<file path="src/rtl/sqrt_seq_pkg.sv">
// Shared types for the sequential square-root block: FSM state encoding and
// the iteration-counter width helper.
package sqrt_seq_pkg;

  typedef enum logic [1:0] {
    S_IDLE = 2'd0,
    S_BUSY = 2'd1,
    S_DONE = 2'd2
  } state_t;

  // The counter runs N-1 down to 0, so clog2(N) bits always suffice.
  function automatic int cnt_width(input int n);
    return (n > 1) ? $clog2(n) : 1;
  endfunction

endpackage

</file>
<file path="src/rtl/sqrt_seq_if.sv">
// Valid/ready handshake bundle for sqrt_seq: radicand in, root/remainder out.
interface sqrt_seq_if #(parameter int N = 8);

  logic           in_valid;
  logic           in_ready;
  logic [2*N-1:0] in_data;
  logic           out_valid;
  logic           out_ready;
  logic [N-1:0]   out_root;
  logic [N:0]     out_rem;
  logic           out_sat;

  modport master (
    output in_valid, in_data, out_ready,
    input  in_ready, out_valid, out_root, out_rem, out_sat
  );

  modport slave (
    input  in_valid, in_data, out_ready,
    output in_ready, out_valid, out_root, out_rem, out_sat
  );

endinterface

</file>
<file path="src/rtl/sqrt_seq_step.sv">
// One restoring square-root iteration: bring down the next radicand bit pair,
// try subtracting {root,01}, and shift the resulting root bit in.
module sqrt_seq_step #(parameter int N = 8) (
  input  logic [N+1:0] rem_in,
  input  logic [N-1:0] root_in,
  input  logic [1:0]   pair,
  output logic [N+1:0] rem_out,
  output logic [N-1:0] root_out
);

  logic [N+1:0] rem_sh;
  logic [N+1:0] trial;
  logic         ge;

  // The shifted-out top bits of rem_in are always zero since rem <= 2*root.
  always_comb begin
    rem_sh   = (rem_in << 2) | {{N{1'b0}}, pair};
    trial    = {root_in, 2'b01};
    ge       = (rem_sh >= trial);
    rem_out  = ge ? (rem_sh - trial) : rem_sh;
    root_out = {root_in[N-2:0], ge};
  end

endmodule

</file>
<file path="src/rtl/sqrt_seq.sv">
// Sequential integer square root, one root bit per clock with valid/ready on both sides.
// Define SQRT_ROUND_EN to round out_root to nearest (saturating, flagged on out_sat).
module sqrt_seq
  import sqrt_seq_pkg::*;
#(
  parameter int N = 8
) (
  input logic        clk,
  input logic        rst_n,
  sqrt_seq_if.slave  bus
);

  localparam int CW = cnt_width(N);

  state_t         state, state_nxt;
  logic [2*N-1:0] x;
  logic [N+1:0]   rem_w, rem_nxt;
  logic [N-1:0]   root_w, root_nxt, root_fin;
  logic [CW-1:0]  cnt;
  logic [N-1:0]   root_q;
  logic [N:0]     rem_q;
  logic           accept;
  logic           last;

  assign bus.in_ready  = (state == S_IDLE) && rst_n;
  assign bus.out_valid = (state == S_DONE);
  assign bus.out_root  = root_q;
  assign bus.out_rem   = rem_q;
  assign accept        = bus.in_valid && bus.in_ready;
  assign last          = (state == S_BUSY) && (cnt == '0);

  sqrt_seq_step #(.N(N)) u_step (
    .rem_in   (rem_w),
    .root_in  (root_w),
    .pair     (x[2*N-1 -: 2]),
    .rem_out  (rem_nxt),
    .root_out (root_nxt)
  );

  always_ff @(posedge clk or negedge rst_n) begin
    if (!rst_n) state <= S_IDLE;
    else        state <= state_nxt;
  end

  always_comb begin
    state_nxt = state;
    unique case (state)
      S_IDLE:  if (accept) state_nxt = S_BUSY;
      S_BUSY:  if (cnt == '0) state_nxt = S_DONE;
      S_DONE:  if (bus.out_ready) state_nxt = S_IDLE;
      default: state_nxt = S_IDLE;
    endcase
  end

`ifdef SQRT_ROUND_EN
  logic round_up;
  logic sat_q;

  // rem > root means x >= r^2+r+1 > (r+0.5)^2, so round up unless r is already max.
  always_comb begin
    round_up = (rem_nxt > {2'b00, root_nxt});
    root_fin = root_nxt;
    if (round_up && !(&root_nxt)) root_fin = root_nxt + 1'b1;
  end

  always_ff @(posedge clk or negedge rst_n) begin
    if (!rst_n)    sat_q <= 1'b0;
    else if (last) sat_q <= round_up && (&root_nxt);
  end

  assign bus.out_sat = sat_q;
`else
  assign root_fin    = root_nxt;
  assign bus.out_sat = 1'b0;
`endif

  // Datapath: load on accept, iterate while busy, capture the result on the last pass.
  always_ff @(posedge clk or negedge rst_n) begin
    if (!rst_n) begin
      x      <= '0;
      rem_w  <= '0;
      root_w <= '0;
      cnt    <= '0;
      root_q <= '0;
      rem_q  <= '0;
    end else if (accept) begin
      x      <= bus.in_data;
      rem_w  <= '0;
      root_w <= '0;
      cnt    <= CW'(N - 1);
    end else if (state == S_BUSY) begin
      x      <= x << 2;
      rem_w  <= rem_nxt;
      root_w <= root_nxt;
      if (cnt != '0) begin
        cnt <= cnt - CW'(1);
      end else begin
        root_q <= root_fin;
        rem_q  <= (N+1)'(rem_nxt);
      end
    end
  end

endmodule

</file>
<file path="src/flat_wrapper.sv">
// flat-port wrapper written by rule: the top's interface ports become plain ports
module sqrt_seq_flat import sqrt_seq_pkg::*;
#(
  parameter int N = 8
)
  (clk, rst_n, bus_in_valid, bus_in_data, bus_out_ready, bus_in_ready, bus_out_valid, bus_out_root, bus_out_rem, bus_out_sat);
  sqrt_seq_if #(.N(N)) bus_i ();
  input logic clk;
  input logic rst_n;
  input wire logic [$bits(bus_i.in_valid)-1:0] bus_in_valid;
  input wire logic [$bits(bus_i.in_data)-1:0] bus_in_data;
  input wire logic [$bits(bus_i.out_ready)-1:0] bus_out_ready;
  output wire logic [$bits(bus_i.in_ready)-1:0] bus_in_ready;
  output wire logic [$bits(bus_i.out_valid)-1:0] bus_out_valid;
  output wire logic [$bits(bus_i.out_root)-1:0] bus_out_root;
  output wire logic [$bits(bus_i.out_rem)-1:0] bus_out_rem;
  output wire logic [$bits(bus_i.out_sat)-1:0] bus_out_sat;
  assign bus_i.in_valid = bus_in_valid;
  assign bus_i.in_data = bus_in_data;
  assign bus_i.out_ready = bus_out_ready;
  assign bus_in_ready = bus_i.in_ready;
  assign bus_out_valid = bus_i.out_valid;
  assign bus_out_root = bus_i.out_root;
  assign bus_out_rem = bus_i.out_rem;
  assign bus_out_sat = bus_i.out_sat;
  sqrt_seq #(.N(N)) u_core (.clk(clk), .rst_n(rst_n), .bus(bus_i));
endmodule
</file>
<file path="config.mk">
export PLATFORM = asap7
export DESIGN_NAME = sqrt_seq_flat
export DESIGN_NICKNAME = d
export VERILOG_FILES = /design/src/rtl/sqrt_seq_pkg.sv /design/src/rtl/sqrt_seq_if.sv /design/src/rtl/sqrt_seq_step.sv /design/src/rtl/sqrt_seq.sv /design/src/flat_wrapper.sv
export SDC_FILE = /design/constraint.sdc
export NUM_CORES = 1
export LEC_CHECK = 0
export ABC_AREA = 1
export BUFFER_PORTS_ARGS = -buffer_cell BUFx2_ASAP7_75t_R
export CAP_MARGIN = 30
export CELL_PAD_IN_SITES_DETAIL_PLACEMENT = 2
export CELL_PAD_IN_SITES_GLOBAL_PLACEMENT = 2
export CORE_MARGIN = 0.75
export CORE_UTILIZATION = 44
export CORNER = TC
export CTS_BUF_LIST = BUFx4_ASAP7_75t_R BUFx8_ASAP7_75t_R
export CTS_CLUSTER_SIZE = 10
export DETAILED_ROUTE_END_ITERATION = 6
export GPL_TIMING_DRIVEN = 0
export PLACE_DENSITY_LB_ADDON = 0.1
export SETUP_SLACK_MARGIN = 50.0
export SLEW_MARGIN = 10
export SYNTH_ARGS = -nofsm -noshare
export SYNTH_HDL_FRONTEND = slang
export SYNTH_SLANG_ARGS = --single-unit
</file>
<file path="constraint.sdc">
# times in ps, capacitances in fF
create_clock -name clk -period 660 [get_ports clk]
set_input_delay 33 -clock clk [delete_from_list [all_inputs] [get_ports clk]]
set_output_delay 33 -clock clk [all_outputs]
set_load 5 [all_outputs]
</file>
======== Yosys cells after proc, flatten, opt, wreduce, memory -nomap -nowiden ========
Index checks and enable logic that the tools add are counted.
storage, ports and cells
  input port bits ......................... 20
  output and inout bits ................... 20
  register bits ........................... 54
operators by class
  add/sub/neg operators ................... 2
  eq/ne operators ......................... 5
  mux-type cells .......................... 14
  magnitude comparators ................... 1
  bitwise operators ....................... 3
  reductions and logical operators ........ 10
operator list
  cell                   number
  $mux W16               2
  $mux W8                4
  $ge A10 B10 Y1         1
  $or A10 B2 Y10         1
  $mux W3                3
  $mux W9                1
  $sub A9 B9 Y9          1
  $mux W2                3
  $pmux W2 S3            1
  $reduce_and A3 Y1      2
  $ne A2 B1 Y1 const B   2
  $reduce_bool A2 Y1     2
  $logic_not A3 Y1       1
  $reduce_bool A3 Y1     1
  $sub A3 B1 Y3 const B  1
  $eq A2 B1 Y1 const B   1
  $eq A2 B2 Y1 const B   1
  $logic_and A1 B1 Y1    2
  $logic_not A2 Y1       1
  $ne A2 B2 Y1 const B   1
  $not A1 Y1             2
  $reduce_and A2 Y1      1

======== Logic depth before layout (Yosys ltp) ========
Gate-level depths: netlist (run 1).
  depth after elaboration ................. 5
  depth in mapped cells ................... 11
  gate-level depth less buffers ........... 10

======== Hierarchy ========
A second synthesis (run 1) with hierarchy kept.
unflattened totals
  cell total of the unflattened synthesis .. 414
  area total of the unflattened synthesis .. 53.669 sq um
modules (own cells, without submodules)
  module         cells an instance  seq. area each (sq um)  area an instance (sq um)  instances
  sqrt_seq       294                21.228                  41.101                    1
  sqrt_seq_step  120                0.000                   12.568                    1

======== Worst setup path before layout (run 1) ========
Ideal clock, no wire load.
  path type ............................... flip-flop to flip-flop
  start ................................... register u_core.x[14]
  end ..................................... register u_core.rem_w[5]
  cell stages (with the launch flop) ...... 10
  library setup time ...................... 28.6 ps
  buffers on the path ..................... 0
  period minus slack after synthesis ...... 295.5 ps
  required time ........................... 631.4 ps
  slack ................................... 364.5 ps
  data arrival time ....................... 266.9 ps
  cells stage by stage .................... DFFASRHQNx1 -> NAND2x1 -> INVx1 -> FAx1 -> NAND3x1 -> NAND2x1 -> XNOR2x2 -> NAND2x2 -> OAI21x1 -> OAI21x1
on the way
  longest elaborated chain between the ends .. 5
  elaborated cells on any way between the ends .. 6
  classes of those cells .................. add/sub (1); order compare (1); mux (3); bitwise (1)
ends and longest elaborated chain
  what                                                    line                                      text
  from (decl)                                             sqrt_seq.sv:16                            logic [2*N-1:0] x;
  from (signal assigned)                                  sqrt_seq.sv:87                            x <= bus.in_data;
  from (signal assigned)                                  sqrt_seq.sv:92                            x <= x << 2;
  $or A10 B2 Y10 (*)                                      sqrt_seq_step.sv:17                       rem_sh = (rem_in << 2) | {{N{1'b0}}, pair};
  $sub A9 B9 Y9 / $ge A10 B10 Y1 (equally long branches)  sqrt_seq_step.sv:20, sqrt_seq_step.sv:19
  $mux W9 (*)                                             sqrt_seq_step.sv:20                       rem_out = ge ? (rem_sh - trial) : rem_sh;
  $mux W8 (*)                                             sqrt_seq.sv:91                            end else if (state == S_BUSY) begin
  $mux W8 (*)                                             sqrt_seq.sv:86                            end else if (accept) begin
  to (signal assigned)                                    sqrt_seq.sv:93                            rem_w <= rem_nxt;
  to (decl)                                               sqrt_seq.sv:17                            logic [N+1:0] rem_w, rem_nxt;
Every way passes the cells marked *; elsewhere a longest branch is shown, timed or not. The select of a mux whose other input is x is not followed.
A chain may end at the register's enable or synchronous reset.

======== Worst setup path in the final report (run 1) ========
  start ................................... input rst_n
  end ..................................... output bus_in_ready
on the way
  longest elaborated chain between the ends .. 1
ends and longest elaborated chain
  what                 line                text
  from (decl)          flat_wrapper.sv:9   input logic rst_n;
  $logic_and A1 B1 Y1  sqrt_seq.sv:25      assign bus.in_ready = (state == S_IDLE) && rst_n;
  to (decl)            flat_wrapper.sv:13  output wire logic [$bits(bus_i.in_ready)-1:0] bus_in_ready;
No other way between the ends.

==> results.md, run 1 <==
* M3 routed WL at roughly 500 um
* Final setup fails at 0
* Startpoint Class: primary input
* CTS sink cnt at 54
* Later-pin clock latency in the skew report at approximately 60 ps
* Initial drt markers at 69
* Tmin final at 335 ps
* Crit path max fanout at 55
* Int Power at 353 uW
* Hold Path Class: in2reg
* Final core utilization at 52.7%
* Worst hold stages at 3
* Most frequent cells in the layout: INVx1, DFFASRHQNx1, TIEHIx1
* Period utilization at between 50% and 60%
* M2 Wirelength at roughly 330 um
* Most used cell, CP: BUFx2
* Hold wc startpoint: bus_in_data[5]
* Overall Global Routing Usage at slightly below 9%
* DR DRC count at 0
* Post-detail-place hpwl at approximately 700 um
* Crit-path cells: BUFx2 -> AND3x1 -> BUFx3 -> BUFx2 -> BUFx2
* Share of cells above drive strength 1 at 22.9%
* NetSw at 339 uW
* CP Data Arrival Time at 302 ps
* Setup Fix Bufs, Post-CTS at 0
* Worst path max stage delay at 99 ps
* Relative max-transition margin at 21.4%
* Vias per std cell at ~6.2
* Flop and latch count out of synthesis at 54
* Slew Limit Fails at 0
* Number of global-route vias before repair at 3228
* Max_cap viols at 0
* Outcome: finished, final reports clean
* Maximum VDD drop at 4.52 mV
* Routed WL at ~910 um
* Worst flop-to-flop path endpoint: u_core.rem_w[5]$_DFFE_PN0P_
* Worst-Margin Slew at 252 ps
* PortBufs at 37
* FFs w/ async S/R, synth at 100%
* Final #Nets at roughly 440
* Power Density at 13000 nW/um^2
* Reg-to-reg setup timing slack at about 340 ps
* Io pins at 40
* CTS root buf: BUFx4
* Synth Cell Area at 45.0 um^2
* GPL Wtd Cong at approximately 0.53
* Delay-heaviest family, CP: buffers and inverters
* CTS tree: built
* Maximum buffer depth of the clock tree at 2
* Initial Utilization at approximately 45%
* Cell Rows at 37
* Yosys Warn Count at 1
* Die W at 11.6 um
* Largest net degree at the start of global routing at 56
* Number of buffers created by CTS at 5
* Worst hold path endpoint: u_core.x[5]$_DFFE_PN0P_
* Sw frac at 49.0%
* Drt wl/cell at around 1.8 um
* Final count of hold timing violations at 0
* GRT Residual Overflow at 0
* Post-cts resize count at 0
* Die Area at 135 um^2
* Area growth syn-to-layout at 18.2%
* Antenna-violating nets left at 0
* Final TNS setup at 0 ps
* Die H at 11.6 um
* Crit Path Class: in2out
* Buf+Inv Stages, Crit Path at 4
* Critical Path Slowest Stage Cell: BUFx2
* Fillcell total at 729
* Clock-pin slew on the worst setup and hold paths at 30 ps
* Ant diodes at 0
* Vias at 3077
* Netlist cell types at 29
* Comb pwr share at 65.5%
* Most common cell after layout, fill and taps aside: INVx1
* Worst EP required at 627 ps
* RSZ-0062 raised after global routing: no
* FMAX at 2990 MHz
* Setup Skew at 4.83 ps
* Syn avg cell area at 0.141 um^2
* Post-synth top flop: DFFASRHQNx1
* Sequential share of the synthesized area at 45.5%
* Routed M4 length at 51 um
* Setup crit end kind: primary output
* Clock power frac at 7.3%
* Core ar. at roughly 100 um^2
* Leakage power at 0.0314 uW
* Pre-Repair DR Iteration Count at 4
* Post-Syn Instances at 318
* Worst R2R Path Depth at 10
* R2r startpoint: u_core.root_w[1]$_DFFE_PN0P_
* Sequential power share at 27.2%
* H-tree Lvls at 2
* Global-route wire length before repair at 1.51 mm
==> repair_timing <==
action	in CTS	in global routing
hold buffers	3	0
setup endpoints to repair	0	0
hold endpoints to repair	3	0
==> area by class of cell <==
cell class                      count  area [um^2]  share of cell area [%]
Sequential cell                    54         20.5                    38.5
Multi-Input combinational cell    182         20.2                    37.9
Inverter                           64         2.95                    5.54
Timing Repair Buffer               40         2.92                    5.48
Tie cell                           55         2.41                    4.52
Tap cell                           74         2.16                    4.06
Buffer                             16         1.31                    2.47
Clock buffer                        7        0.714                    1.34
Clock inverter                      1       0.0729                   0.137
==> Yosys cell counts, types with 5 or more instances <==
cell | instances | area (um^2)
BUFx2 | 10 | 0.729
OAI21x1 | 23 | 2.68
XOR2x2 | 8 | 1.28
NOR2x1 | 25 | 2.19
INVx1 | 55 | 2.41
AOI21x1 | 16 | 1.87
INVx2 | 8 | 0.467
AO32x1 | 9 | 1.05
NAND2x1 | 22 | 1.92
AND3x1 | 24 | 2.10
AO221x1 | 15 | 2.19
DFFASRHQNx1 | 54 | 20.5
AO21x1 | 13 | 1.14
XNOR2x2 | 5 | 0.802
BUFx3 | 5 | 0.437
==> kinds of logic (layout without fill, tap and decap cells) <==
logic type	after synthesis	in the layout	synth area share, %
flip-flops	54	54	45.5
XOR/XNOR	17	17	6.19
other	2	55	0.194
adder cells (fa/ha/maj)	3	3	1.04
AO/OA/AOI/OAI	77	77	20.1
buffers and inverters	80	128	9.46
AND/OR/NAND/NOR	85	85	17.5
==> worst max-delay path by stage <==
| stage | startpoint | end | slack [ps] | cells past startpoint |
|---|---|---|---|---|
| after floorplan | u_core.x[14]$_DFFE_PN0P_ | u_core.rem_w[5]$_DFFE_PN0P_ | 364 | 9 |
| after global placement | rst_n | u_core.x[13]$_DFFE_PN0P_ | 309 | 7 |
| after detailed placement | rst_n | u_core.x[13]$_DFFE_PN0P_ | 309 | 7 |
| after CTS | rst_n | bus_in_ready | 325 | 5 |
| after global routing | rst_n | bus_in_ready | 309 | 5 |
| final | rst_n | bus_in_ready | 325 | 5 |
==> flip-flops by register name, indices dropped and copies added (netlist names) <==
name                 count
u_core.cnt               3
u_core.bus.out_rem       9
u_core.x                16
u_core.state             2
u_core.bus.out_root      8
u_core.rem_w             8
u_core.root_w            8
==> layer usage <==
| layer | part of all wire (%) | track usage, % | up-vias |
|---|---|---|---|
| M7 | 0 | 0 | - |
| M3 | 55 | 19.8 | 129 |
| M6 | 0 | 0 | 0 |
| M2 | 37 | 17.6 | 1756 |
| M5 | 2.5 | 2.30 | 0 |
| M4 | 5.6 | 2.40 | 26 |
| M1 | - | - | 1166 |
==> power by group through the flow <==
stage          combinational (uW)  clock (uW)  sequential, uW
2_1_floorplan                 394           0             187
3_3_place_gp                  449           0             191
3_5_place_dp                  456           0             192
4_1_cts                       457        50.9             189
5_1_grt                       478        53.7             191
6_report                      453        50.6             188
==> through the flow <==
stage / hold slack [ps] / std cells / power [uW] / area (um^2) / setup slack (ps)
2_1_floorplan: 11.8 / 371 / 580 / 47.3 / 364
3_3_place_gp: 60.7 / 482 / 640 / 52.2 / 309
3_5_place_dp: 61.4 / 482 / 648 / 52.2 / 309
4_1_cts: 3.59 / 493 / 697 / 53.2 / 325
5_1_grt: 2.63 / 493 / 723 / 53.2 / 309
6_report: 5.05 / 493 / 691 / 53.2 / 325
==> worst reg2reg max path, stage delays in order (launching register included) <==
cell and delay, ps:
DFFASRHQNx1 93, INVx3 25, NOR2x1 21, AOI21x1 21
OAI21x1 20, AOI21x1 17, OAI21x1 21, BUFx6f 32
NAND2x2 17, OAI21x1 18, OAI21x1 15
Power figures use the tool's default switching activity.
==> inputs of run 2 (changes only) <==
CORE_UTILIZATION = 37   (was 44)
clock period = 270 ps   (was 660 ps; I/O delays follow)
==> results.md, run 2 (synthesis results as in run 1) <==
* Most frequent cells in the layout: BUFx2, DFFASRHQNx1, TIEHIx1
* Maximum buffer depth of the clock tree at 2 (unchanged)
* Startpoint Class: flop
* Relative max-transition margin at 22.2% (+0.84 points)
* Share of cells above drive strength 1 at 37.4% (+15 points)
* Fillcell total at 823 (+13%)
* GR M2 Demand/Resource at 17.5% (-0.099 points)
* Die Area at 157 um^2 (+16%)
* Max_cap viols at 0 (unchanged)
* Power Density at 32600 nW/um^2 (+150%)
* Initial drt markers at 65 (-5.8%)
* Period utilization at 107%
* Worst EP required at 311 ps (-316 ps)
* CTS root buf: BUFx4
* Worst flop-to-flop path endpoint: u_core.rem_w[3]$_DFFE_PN0P_
* Final count of hold timing violations at 0 (unchanged)
* Ant diodes at 0 (unchanged)
* Hold wc startpoint: bus_in_data[6]
* RSZ-0062 raised after global routing: yes
* CP Data Arrival Time at 330 ps (+28 ps)
* Violated checks: setup timing
* GRT Residual Overflow at 0 (unchanged)
* Area growth syn-to-layout at 38.6%
* Final core utilization at 52.4% (-0.31 points)
* Maximum VDD drop at 13.7 mV (+200%)
* Pre-Repair DR Iteration Count at 2 (-2)
* Largest net degree at the start of global routing at 55 (-1.8%)
* Largest Register: u_core.x
* Initial Utilization at 37.8% (-6.8 points)
* Crit Path Class: reg2reg
* H-tree Lvls at 2 (unchanged)
* Most common cell after layout, fill and taps aside: BUFx2
* Later-pin clock latency in the skew report at 60 ps (about the same)
* Crit path launch: u_core.root_w[1]$_DFFE_PN0P_
* Tmin final at 289 ps
* Core ar. at 119 um^2 (+18%)
* M3 Resource Use GR at 20.3% (+0.54 points)
* Clock-pin slew on the worst setup and hold paths at 30 ps (about the same)
* Final setup fails at 17 (+17)
* Number of buffers created by CTS at 5 (unchanged)
* Crit path max fanout at 5 (-91%)
* Post-Place Worst Slack at -51.9 ps (-361 ps)
* Setup Skew at 4.91 ps (+0.0803 ps)
* Reg-to-reg setup timing slack at -19 ps (-362 ps)
* Io pins at 40 (unchanged)
* Leakage power at 0.0449 uW (+43%)
* Die W at 12.5 um (+7.9%)
* R2r startpoint: u_core.root_w[1]$_DFFE_PN0P_
* DR DRC count at 0 (unchanged)
* Overall Global Routing Usage at 8.64% (-0.062 points)
* Die H at 12.5 um (+7.9%)
* Largest register FFs at 16 (unchanged)
* Number of global-route vias before repair at 3508 (+8.7%)
* Worst hold path endpoint: u_core.x[6]$_DFFE_PN0P_
* FMAX at 3460 MHz
* Final #Nets at 515 (+17%)
* Worst hold stages at 4 (+1)
* GRT busiest layer: M3
* Vias per std cell at 6.02 (-3.6%)
* Post-detail-place hpwl at 691 um (-1.3%)
* Worst R2R Path Depth at 11 (+1)
* Routed WL at 1.08 mm (+19%)
* Setup crit end kind: flop
* Slew Limit Fails at 0 (unchanged)
* PortBufs at 37 (unchanged)
* CTS tree: built
* Cell Rows at 40 (+8.1%)
* GPL Wtd Cong at 0.527 (-0.62%)
* Outcome: finished with violations
* Antenna-violating nets left at 0 (unchanged)
* Vias at 3455 (+12%)
* Final worst slack at -18.8 ps (-344 ps)
* Worst-Margin Slew at 249 ps (-2.67 ps)
* GRT M4 Usage at 1.80% (-0.60 points)
* Hold Path Class: in2reg
* CTS sink cnt at 54 (unchanged)
* Global-route wire length before repair at 1.69 mm (+12%)
* Drt wl/cell at 1.89 um (+2.3%)
## run 2: cell type report
type	instances	area [um^2]	share of cell area, %
Multi-Input combinational cell	182	20.7	33.2
Sequential cell	54	20.5	32.8
Timing Repair Buffer	116	10.2	16.4
Inverter	64	3.15	5.05
Tie cell	55	2.41	3.86
Buffer	16	2.33	3.74
Tap cell	80	2.33	3.74
Clock buffer	6	0.612	0.982
Clock inverter	1	0.0875	0.140
## run 2: worst max-delay path, cell delays in order, from the launching register on
cell and delay [ps]:
DFFASRHQNx1 77, BUFx3 30, INVx4 10, NOR2x2 11, AOI21x1 17, OAI21x1 19
AOI21x1 16, OAI21x1 17, BUFx6f 27, NAND2x2 13, OAI21x1 16, OAI21x1 15
## run 2: how the worst max path moves through the flow
stage,depth (start not counted),slack (ps),to
4_1_cts,11,-23,u_core.rem_w[5]$_DFFE_PN0P_
6_report,11,-19,u_core.rem_w[3]$_DFFE_PN0P_
3_3_place_gp,7,-53,u_core.x[13]$_DFFE_PN0P_
5_1_grt,11,-30,u_core.rem_w[5]$_DFFE_PN0P_
2_1_floorplan,9,-20,u_core.rem_w[2]$_DFFE_PN0P_
3_5_place_dp,7,-52,u_core.x[13]$_DFFE_PN0P_
## run 2: repair_timing
item                       in CTS  in global routing
hold buffers                   22                  2
setup buffers                  44                  8
gates cloned                    2                  1
gates resized for setup        24                 29
setup endpoints to repair      55                 55
hold endpoints to repair       71                  2
pin swaps                      23                 16
## run 2: through the flow
stage               TNS [ps]  hold WS, ps  std cells  cell area (um^2)  power (uW)
floorplan               -222        -7.66        371              47.8        1440
global placement       -1765         41.3        488              52.9        1590
detailed placement     -1759         41.9        488              52.9        1600
CTS                     -329         2.00        563              60.2        1940
global route            -453        0.768        574              62.3        2110
finish                  -256         2.26        574              62.3        2030
## run 2: per-layer routing
metal  wire [um]  vias to the layer above
M4            46                       26
M7             0                        -
M3           607                      124
M1             -                     1315
M5            22                        0
M2           407                     1990
M6             0                        0
## run 2: report_power, final
part	switching, uW	total [uW]	internal (uW)
combinational	788	1470	686
clock	75.4	118	42.3
sequential	60.3	437	377
total	924	2030	1110
==> inputs of run 3 (changes only) <==
==> constraint.sdc (replaced) <==
# times in ps, capacitances in fF
create_clock -name clk -period 270 [get_ports clk]
set_input_delay 54 -clock clk [delete_from_list [all_inputs] [get_ports clk]]
set_output_delay 54 -clock clk [all_outputs]
set_load 5 [all_outputs]
==> results.md, run 3 (synthesis results as in run 1) <==
* Max_cap viols at 0 (unchanged)
* Worst-Margin Slew at 144 ps (-105 ps)
* Violated checks: hold timing, setup timing
* DR DRC count at 0 (unchanged)
* Startpoint Class: flop
* Placed cell area at 52.9 um^2 (unchanged)
* CTS root buf: BUFx4
* Fillcell total at 818 (-0.61%)
* GRT Residual Overflow at 0 (unchanged)
* Power Density at 34100 nW/um^2 (+4.7%)
* Initial Utilization at 37.8% (unchanged)
* Final worst slack at -23.2 ps (-4.43 ps)
* Final count of hold timing violations at 2 (+2)
* Setup Skew at 4.63 ps (-0.273 ps)
* Maximum VDD drop at 13.8 mV (+1.1%)
* FMAX at 3410 MHz (-1.5%)
* Worst R2R Path Depth at 11 (unchanged)
* Slew Limit Fails at 0 (unchanged)
* CTS tree: built
* Final core utilization at 53.6% (+1.2 points)
* Tmin final at 293 ps (+4.43 ps)
* Cell Rows at 40 (unchanged)
* Crit-path cells: BUFx3 -> INVx4 -> NOR2x2 -> AOI21x1 -> OAI21x1 -> AOI21x1 -> OAI21x1 -> BUFx6f -> NAND2x2 -> OAI21x1 -> OAI21x1
* PortBufs at 37 (unchanged)
* Largest register FFs at 16 (unchanged)
* Relative max-transition margin at 54.9% (+33 points)
* RSZ-0062 raised after global routing: yes
* CTS sink cnt at 54 (unchanged)
* Design area at 63.8 um^2 (+2.3%)
* Initial drt markers at 103 (+58%)
* Later-pin clock latency in the skew report at 60 ps (about the same)
* Io pins at 40 (unchanged)
* Outcome: finished with violations
* Worst path max stage delay at 82 ps (+5 ps)
* Crit path launch: u_core.root_w[1]$_DFFE_PN0P_
* Maximum buffer depth of the clock tree at 2 (unchanged)
* Clock-pin slew on the worst setup and hold paths at 31 ps (about the same)
* Most frequent cells in the layout: BUFx3, DFFASRHQNx1, TIEHIx1
* Vias at 3455 (unchanged)
* Most common cell after layout, fill and taps aside: BUFx3
* Pre-Repair DR Iteration Count at 4 (+2)
* H-tree Lvls at 2 (unchanged)
* Most used cell, CP: OAI21x1
* Largest net degree at the start of global routing at 56 (+1.8%)
* Buf+Inv Stages, Crit Path at 3 (unchanged)
* Largest Register: u_core.x
* GPL Wtd Cong at 0.527 (unchanged)
* Antenna-violating nets left at 0 (unchanged)
* CP Data Arrival Time at 335 ps (+5 ps)
* Final #Nets at 515 (unchanged)
* Routed WL at 1.12 mm (+3.2%)
* Ant diodes at 0 (unchanged)
* Final setup fails at 21 (+4)
* Post-detail-place hpwl at 691 um (unchanged)
* Crit path max fanout at 5 (unchanged)
* R2r startpoint: u_core.root_w[1]$_DFFE_PN0P_
* Share of cells above drive strength 1 at 37.4% (unchanged)
* Number of global-route vias before repair at 3513 (+0.14%)
* Drt wl/cell at 1.95 um (+3.2%)
* Setup crit end kind: flop
* Hold Path Class: in2async
* Pwr Total at 2170 uW (+7.0%)
* Crit Path Class: reg2reg
* Die H at 12.5 um (unchanged)
* Period utilization at 109% (+1.6 points)
* Area growth syn-to-layout at 41.7%
* Die W at 12.5 um (unchanged)
* Leakage power at 0.0485 uW (+8.0%)
* Reg-to-reg setup timing slack at -23 ps (-4 ps)
* Die Area at 157 um^2 (unchanged)
* Global-route wire length before repair at 1.69 mm (+0.53%)
* Delay-heaviest family, CP: compound AO/OA/AOI/OAI gates
* Vias per std cell at 6.02 (unchanged)
* Worst EP required at 312 ps (about the same)
* Number of buffers created by CTS at 5 (unchanged)
* Hold_ws at -3.53 ps (-5.79 ps)
* Worst flop-to-flop path endpoint: u_core.rem_w[5]$_DFFE_PN0P_
* Critical Path Slowest Stage Cell: DFFASRHQNx1
* Overall Global Routing Usage at 8.66% (+0.017 points)
* Core ar. at 119 um^2 (unchanged)
==> run 3: worst reg2reg max path: stages (launching register included) <==
cell and delay (ps):
DFFASRHQNx1 82, BUFx3 32, INVx4 10, NOR2x2 11, AOI21x1 16, OAI21x1 18, AOI21x1 17, OAI21x1 18
BUFx6f 27, NAND2x2 14, OAI21x1 17, OAI21x1 15
==> run 3: per-stage QoR <==
| step | std cells | hold WS (ps) | TNS, ps | setup WS (ps) |
|---|---|---|---|---|
| 6_report | 574 | -3.53 | -346 | -23.2 |
| 5_1_grt | 574 | -0.563 | -646 | -33.6 |
| 4_1_cts | 548 | 6.33 | -337 | -23.0 |
| 3_5_place_dp | 488 | 69.8 | -3229 | -92.4 |
| 3_3_place_gp | 488 | 68.7 | -3240 | -93.3 |
| 2_1_floorplan | 371 | 32.8 | -222 | -19.7 |
==> run 3: what timing repair did <==
| item | in CTS | in global routing |
|---|---|---|
| resized for setup | 65 | 26 |
| cloned | 5 | 0 |
| setup buffers | 48 | 26 |
| hold buffers | 0 | 0 |
| pin swaps | 21 | 16 |
| endpoints found under the setup margin | 67 | 73 |
==> run 3: how the worst max path moves through the flow <==
stage                                              to  slack, ps  cells after the start
global placement             u_core.x[13]$_DFFE_PN0P_        -93                      7
detailed placement           u_core.x[13]$_DFFE_PN0P_        -92                      7
finish                    u_core.rem_w[5]$_DFFE_PN0P_        -23                     11
floorplan                 u_core.rem_w[2]$_DFFE_PN0P_        -20                      9
CTS                                      bus_in_ready        -23                      5
global route        u_core.bus.out_rem[5]$_DFFE_PN0P_        -34                     11
==> run 3: area by class of cell <==
| cell class | instances | area (um^2) | area share [%] |
|---|---|---|---|
| inverter | 64 | 3.25 | 5.10 |
| timing repair buffer | 116 | 11.4 | 17.9 |
| clock inverter | 1 | 0.0875 | 0.137 |
| tap | 80 | 2.33 | 3.66 |
| tie | 55 | 2.41 | 3.77 |
| multi-input combinational | 182 | 20.7 | 32.5 |
| buffer | 16 | 2.46 | 3.86 |
| sequential | 54 | 20.5 | 32.1 |
| clock buffer | 6 | 0.612 | 0.960 |
==> run 3: per-layer routing <==
metal | up-vias | track usage (%) | routed length (um)
M2 | 1986 | 18.5 | 434
M4 | 23 | 1.56 | 47
M5 | 0 | 1.91 | 20
M3 | 128 | 19.8 | 615
M6 | 0 | 0 | 0
M1 | 1318 | - | -
M7 | - | 0 | 0
==> run 3: power breakdown <==
group / switching [uW] / internal (uW) / total (uW)
sequential: 61.0 / 377 / 438
clock: 75.2 / 42.3 / 118
combinational: 825 / 792 / 1620
